===== src/rtl/pattern_player.sv =====
// pattern_player: replays the stored LED pattern, one RAM entry per step, paced by blink_clk edges.
// Latency: start -> RAM read strobe next cycle, first LED lit three cycles after start.
// Backpressure: none; start is ignored while busy, abort cancels at once. Option: PATTERN_PLAYER_SPEEDUP_EN.
module pattern_player #(
  parameter int NUM_LEDS    = 4,
  parameter int IDX_W       = 2,
  parameter int ADDR_W      = 5,
  parameter int ON_TICKS    = 1,
  parameter int OFF_TICKS   = 1,
  parameter int FAST_THRESH = 8
) (
  input  logic                clk,
  input  logic                rst,
  input  logic                blink_clk,
  input  logic                start,
  input  logic                abort,
  input  logic [ADDR_W:0]     seq_len,
  output logic                rd_en,
  output logic [ADDR_W-1:0]   rd_addr,
  input  logic [IDX_W-1:0]    rd_data,
  output logic [NUM_LEDS-1:0] led,
  output logic                busy,
  output logic                done
);

  localparam int LEN_W     = ADDR_W + 1;
  localparam int MAX_TICKS = (ON_TICKS > OFF_TICKS) ? ON_TICKS : OFF_TICKS;
  localparam int CNT_W     = (MAX_TICKS > 1) ? $clog2(MAX_TICKS) : 1;
  localparam logic [LEN_W-1:0] MAX_LEN = {1'b1, {ADDR_W{1'b0}}};

  typedef enum logic [2:0] {IDLE, FETCH, WAIT_DATA, SHOW, GAP, DONE} stateT;

  stateT               state, stateNext;
  logic [ADDR_W-1:0]   step, stepNext;
  logic [LEN_W-1:0]    lenQ, lenNext;
  logic [IDX_W-1:0]    idxQ, idxNext;
  logic [CNT_W-1:0]    tickCnt, cntNext;
  logic [NUM_LEDS-1:0] ledNext;
  logic                blinkD;
  logic                tick;

  // blink_clk is only ever a data input; its edges become single-cycle ticks.
`ifdef PATTERN_PLAYER_SPEEDUP_EN
  logic fastMode;
  assign fastMode = (int'(lenQ) >= FAST_THRESH);
  assign tick     = fastMode ? (blink_clk ^ blinkD) : (blink_clk & ~blinkD);
`else
  // FAST_THRESH only influences the speed-up build.
  logic unusedFastThresh;
  assign unusedFastThresh = (FAST_THRESH != 0);
  assign tick             = blink_clk & ~blinkD;
`endif

  // Next-state logic: abort outranks everything, including a start in IDLE.
  always_comb begin
    stateNext = state;
    stepNext  = step;
    lenNext   = lenQ;
    idxNext   = idxQ;
    cntNext   = tickCnt;
    if (abort) begin
      stateNext = IDLE;
    end else begin
      case (state)
        IDLE: begin
          if (start) begin
            lenNext   = (seq_len > MAX_LEN) ? MAX_LEN : seq_len;
            stepNext  = '0;
            stateNext = (seq_len == '0) ? DONE : FETCH;
          end
        end
        FETCH:     stateNext = WAIT_DATA;
        WAIT_DATA: begin
          idxNext   = rd_data;
          cntNext   = '0;
          stateNext = SHOW;
        end
        SHOW: begin
          if (tick) begin
            if (tickCnt == CNT_W'(ON_TICKS - 1)) begin
              cntNext   = '0;
              stateNext = GAP;
            end else begin
              cntNext = tickCnt + 1'b1;
            end
          end
        end
        GAP: begin
          if (tick) begin
            if (tickCnt == CNT_W'(OFF_TICKS - 1)) begin
              cntNext = '0;
              // len_q is one bit wider than step, so the last step is reached without wrapping.
              if ({1'b0, step} == lenQ - 1'b1) begin
                stateNext = DONE;
              end else begin
                stepNext  = step + 1'b1;
                stateNext = FETCH;
              end
            end else begin
              cntNext = tickCnt + 1'b1;
            end
          end
        end
        DONE:    stateNext = IDLE;
        default: stateNext = IDLE;
      endcase
    end
  end

  // LED pattern for the coming cycle; out-of-range indices leave every LED dark.
  always_comb begin
    ledNext = '0;
    if (stateNext == SHOW) begin
      for (int i = 0; i < NUM_LEDS; i++) begin
        ledNext[i] = (int'(idxNext) == i);
      end
    end
  end

  // State, step bookkeeping and blink edge history.
  always_ff @(posedge clk) begin
    if (rst) begin
      state   <= IDLE;
      step    <= '0;
      lenQ    <= '0;
      idxQ    <= '0;
      tickCnt <= '0;
      blinkD  <= 1'b1;
    end else begin
      state   <= stateNext;
      step    <= stepNext;
      lenQ    <= lenNext;
      idxQ    <= idxNext;
      tickCnt <= cntNext;
      blinkD  <= blink_clk;
    end
  end

  // Outputs registered from the next state so they line up with the state register.
  always_ff @(posedge clk) begin
    if (rst) begin
      rd_en   <= 1'b0;
      rd_addr <= '0;
      led     <= '0;
      busy    <= 1'b0;
      done    <= 1'b0;
    end else begin
      rd_en   <= (stateNext == FETCH);
      rd_addr <= stepNext;
      led     <= ledNext;
      busy    <= (stateNext != IDLE);
      done    <= (stateNext == DONE);
    end
  end

endmodule


===== config.mk =====
export PLATFORM = asap7
export DESIGN_NAME = pattern_player
export DESIGN_NICKNAME = d
export VERILOG_FILES = /design/src/rtl/pattern_player.sv
export SDC_FILE = /design/constraint.sdc
export NUM_CORES = 1
export LEC_CHECK = 0
export BUFFER_PORTS_ARGS = -buffer_cell BUFx3_ASAP7_75t_R
export CAP_MARGIN = 0
export CORE_MARGIN = 1
export CORE_UTILIZATION = 50
export CORNER = WC
export DETAILED_ROUTE_END_ITERATION = 8
export GPL_ROUTABILITY_DRIVEN = 0
export PLACE_DENSITY = 0.76
export SYNTH_ARGS = -nofsm -noshare
export SYNTH_HDL_FRONTEND = slang
export SYNTH_SLANG_ARGS = --single-unit

===== constraint.sdc =====
# times in ps, capacitances in fF
create_clock -name clk -period 390 [get_ports clk]
set_input_delay 19.5 -clock clk [delete_from_list [all_inputs] [get_ports clk]]
set_output_delay 19.5 -clock clk [all_outputs]
set_load 0.5 [all_outputs]

# Word level (Yosys, flattened, before mapping)
# Cells that the tools add are included.
[totals] reg_bits=25 out_inout_bits=12 wordCells=65 inputBits=13
[op_classes] n_eq_ne=16 n_mux=20 bitwise_logic=4 magnitude_cmp=1 addsub=3 n_reduce_logical=11
[op_table] operator="$mux W3" n=8
[op_table] operator="$mux W5" n=4
[op_table] operator="$pmux W3 S5" n=1
[op_table] operator="$pmux W5 S2" n=1
[op_table] operator="$eq A3 B2 Y1 const B" n=3
[op_table] operator="$ne A2 B2 Y1 const B" n=4
[op_table] operator="$eq A3 B1 Y1 const B" n=2
[op_table] operator="$eq A3 B3 Y1 const B" n=2
[op_table] operator="$eq A5 B6 Y1" n=1
[op_table] operator="$gt A6 B6 Y1 const B" n=1
[op_table] operator="$logic_not A6 Y1" n=1
[op_table] operator="$mux W6" n=1
[op_table] operator="$reduce_and A3 Y1" n=2
[op_table] operator="$reduce_and A6 Y1" n=1
[op_table] operator="$sub A6 B1 Y6 const B" n=1
[op_table] operator="$add A5 B1 Y5 const B" n=1
[op_table] operator="$eq A2 B2 Y1 const B" n=2
[op_table] operator="$mux W2" n=2
[op_table] operator="$reduce_bool A2 Y1" n=2
[op_table] operator="$reduce_or A2 Y1" n=2
[op_table] operator="$logic_not A3 Y1" n=1
[op_table] operator="$not A1 Y1" n=3
[op_table] operator="$reduce_bool A3 Y1" n=1
[op_table] operator="$eq A2 B1 Y1 const B" n=1
[op_table] operator="other kinds (6)" n=7

# Longest topological paths before layout
[logic_depth] depth_word=10 depth_mapped=7 ltp_nobuf=6

# Least setup slack after synthesis
# OpenSTA, ideal clock, no wires.
[synth_timing] path_type="register to register" start="register rd_addr[3] (netlist name)" end="register busy" synth_period_minus_slack_ps=436.9 required_ps=360.6 path_stages_with_launch=7 arrival_time_ps=407.5 path_slack_ps=-46.9 cell_sequence="DFFHQNx1 XNOR2x1 AND5x1 OA31x2 AND3x2 AO221x2 AO221x2"
[synth_rtl] item="end signal: assignment" line_no="151" text="busy <= (stateNext != IDLE);"
[synth_rtl] item="end: declaration" line_no="22" text="output logic busy,"

# Worst setup path in the final report
[layout_timing] start="register lenQ[3]" end="register rd_addr[2]"
[layout_between] elab_chain_cells=4
[layout_lines] item="start: declaration" line_no="35" text="logic [LEN_W-1:0] lenQ, lenNext;"
[layout_lines] item="start signal: assignment" line_no="132" text="lenQ <= lenNext;"
[layout_lines] item="$sub A6 B1 Y6" line_no="93" text="if ({1'b0, step} == lenQ - 1'b1) begin"
[layout_lines] item="$eq A5 B6 Y1" line_no="93"
[layout_lines] item="$ne A2 B2 Y1 (no source line)"
[layout_lines] item="$reduce_and A6 Y1 (no source line)"
[layout_lines] item="end signal: assignment" line_no="149" text="rd_addr <= stepNext;"
[layout_lines] item="end: declaration" line_no="19" text="output logic [ADDR_W-1:0] rd_addr,"
# No other way between the ends.
# A chain may end at the register's enable or synchronous reset.

==> results.md <==
- Status: complete, but fails checks
- Failing checks: negative setup slack
- Xor-xnor portion of the synthesized cell area: 4.49%
- Clk slew on worst S/H paths: 67 ps
- PortBufs: 24
- Cells after synthesis: 147
- Htree depth: 1
- CP Buf/Inv Count: 1
- Main combinational cell family by area after synthesis: simple AND/OR/NAND/NOR gates
- Num rows: 22
- Pwr dens: 3990 nW/um^2
- Antenna Cells: 0
- Post-synth top area cell: DFFHQNx1
- Largest net degree at the start of global routing: 15
- Worst slack, placed: -32.1 ps
- Post-route DRC: 0
- HP Start: seq_len[5]
- Avg Synthesized Cell Area: 0.128 sq um
- R2R Setup Slk: -45 ps
- Synth Cell Area: 18.8 sq um
- Routed length per instance: 1.45 um
- Setup ws final: -44.6 ps
- Top cell type's share of synthesized area: 37.2%
- Worst r2r path cells: 7
- CTS sink cnt: 24
- Compound-Gate Fraction of Synth Area: 21.5%
- Final hold viol count: 0
- DRT Wirelength: 377 um
- Crit path largest cell delay: 118 ps
- Share of layout cells above drive strength 1: 49.1%
- Slew Limit Fails: 0
- WP data required: 444 ps
- Critical path data arrival time: 489 ps
- Final min period: 435 ps
- Fin Clk Skew: 7.05 ps
- Max-cap viol count: 0
- Gr ovfl total: 0
- Post-synthesis adder-cell area fraction: 0%
- Total die area: 66.2 sq um
- R2R Path Start: lenQ[3]
- Kind of end point of the critical path: flop
- Setup Viol. Count Final: 9
- Fin crit share: 111%
- Worst-margin pin slew: 89.5 ps
- Fmax: 2.30 GHz
- Crit-path cells: XNOR2x1 -> AND5x1 -> OA31x2 -> AND3x4 -> BUFx3 -> OA21x2 -> AO221x1
- Worst VDD drop: 0.00156 V
- Total negative slack: -300 ps
- Antenna Nets Post-Route: 0
- CTS tree: built
- Vias in the first global route: 1527
- Root buffer cell: BUFx2
- Min-delay worst type: in -> reg
- Hold Path End: lenQ[5]
- Max_slew headroom: 72.0%
- Synthesis warning total: 1
- Startpoint types: flop
- Via count: 1561
- CTS max path bufs: 2
- Initial Util: 51.9%
- Top Ports: 25
- Unrepaired setup endpoints after global routing: true
- Post-synthesis simple-gate area fraction: 30.0%
- Synth top area cells: DFFHQNx1 37%, AND2x2 6.5%, INVx1 5.3%
- Post-synthesis sequential area ratio: 37.2%
- Syn nets: 160
- Critical Path Fanout Max: 5
- Worst-Skew Late Latency: 75 ps
- Area grow syn2layout: 36.2%
- Core ar.: 36.2 sq um
- FF+latch count, synth: 24
- Layout net count: 230
- Num CTS Buffers: 3
- Iter 0 DRT Violations: 34
- Cell family with most CP delay: flip-flops
- Chip height: 8.14 um
- Total track usage: 7.12%
- Vias/cell: 6.00
- Leakage: 361 nW
- First-pass GRT wire length: 617 um
- Hold Crit Depth: 3
- Launch point of the worst path: lenQ[3]
- DRT Pass-1 Iters: 4
- HPWL after DPL: 292 um
- Die width: 8.14 um
- FF-to-FF End: rd_addr[2]
- CP max-delay cell: DFFHQNx1
- Setup CP Type: reg -> reg
- Synth unique cells: 30
- # fillers: 204
-- synthesized netlist by cell type --
cell,n
AO33x2,3
AND5x1,5
INVx2,1
NAND3x1,2
OR4x1,3
OR3x1,7
BUFx2,3
AO22x1,2
AND4x1,1
AO221x2,2
XNOR2x1,2
OAI21x1,2
AND3x1,7
XNOR2x2,2
INVx1,23
AND2x2,14
AOI22x1,3
OA31x2,1
AO221x1,1
AOI211x1,4
OA21x2,7
OA211x2,2
AND3x2,1
OR2x2,1
OR5x1,1
DFFHQNx1,24
XOR2x1,1
NOR2x1,9
NAND2x1,9
AO21x1,4
-- routing by layer --
metal | GRT usage [%] | wire [um] | vias up
M7 | 0 | 0 | -
M6 | 0 | 0 | 0
M5 | 2.56 | 12 | 2
M4 | 1.75 | 22 | 19
M3 | 15.9 | 195 | 89
M2 | 14.2 | 146 | 804
M1 | - | - | 647
-- sequential cells by signal, summed over array words and instances, names as in the netlist --
| register | cells |
|---|---|
| lenQ | 6 |
| rd_addr | 5 |
| led | 4 |
| state | 3 |
| idxQ | 2 |
| blinkD | 1 |
| busy | 1 |
| done | 1 |
| rd_en | 1 |
-- metrics by stage --
| step | utilization (%) | power, mW | instance area, sq um | std cells | hold WS, ps |
|---|---|---|---|---|---|
| 6_report | 70.7 | 0.102 | 25.6 | 260 | 3.30 |
| 5_1_grt | 70.7 | 0.105 | 25.6 | 260 | 0.337 |
| 4_1_cts | 70.3 | 0.102 | 25.5 | 258 | 2.85 |
| 3_5_place_dp | 65.4 | 0.0768 | 23.7 | 234 | 56.8 |
| 3_3_place_gp | 65.4 | 0.0765 | 23.7 | 234 | 56.5 |
| 2_1_floorplan | - | 0.0713 | 18.9 | 147 | 24.9 |
-- worst max-delay path by stage --
stage,to,slack [ps],cells after the start
final,rd_addr[2],-45,7
after global routing,busy,-50,6
after CTS,busy,-42,6
after detailed placement,busy,-32,6
after global placement,busy,-24,6
after floorplan,busy,-33,6
-- repair_timing --
item                                    CTS  global route
hold endpoints to repair                 13             0
resized for setup                         0             1
setup buffers                             1             2
pin swaps                                 4             7
hold buffers                             19             0
endpoints found under the setup margin    9            14
-- placed cells by master, fill, tap and decap left out, types with 3 or more instances in the layout --
master,count
BUFx2,44
BUFx3,27
DFFHQNx1,24
INVx1,23
AND2x2,14
NOR2x1,9
NAND2x1,9
OR3x1,7
OA21x2,7
AND3x1,7
AND5x1,5
AOI211x1,4
AO21x1,4
AOI22x1,3
OR4x1,3
AO33x2,3
-- report_power, final --
part	total [mW]	switching, mW	internal, mW	leakage, nW
clock	0.0255	0.0183	0.00720	3.89
combinational	0.0173	0.00776	0.00925	295
sequential	0.0595	0.000906	0.0586	62.2
-- cell type report --
cell class / count / area (sq um) / share of cell area (%)
Timing Repair Buffer: 68 / 5.35 / 20.9
Sequential cell: 24 / 7.00 / 27.3
Inverter: 24 / 1.06 / 4.15
Clock inverter: 1 / 0.0729 / 0.284
Multi-Input combinational cell: 96 / 10.6 / 41.5
Tap cell: 44 / 1.28 / 5.01
Clock buffer: 3 / 0.219 / 0.853
-- cell families (layout without fill, tap and decap cells) --
| logic type | Yosys count | count (layout) |
|---|---|---|
| xor gates and xnor gates | 5 | 5 |
| AOI/OAI and AO/OA | 31 | 31 |
| and+or+nand+nor | 60 | 60 |
| buffers and inverters | 27 | 96 |
| DFF | 24 | 24 |
-- worst register-to-register path, stage delays in order, from the launching register on --
cell	delay (ps)
DFFHQNx1	118
XNOR2x1	50
AND5x1	66
OA31x2	46
AND3x4	46
BUFx3	28
OA21x2	29
AO221x1	32
(Power assumes the default switching activity.)
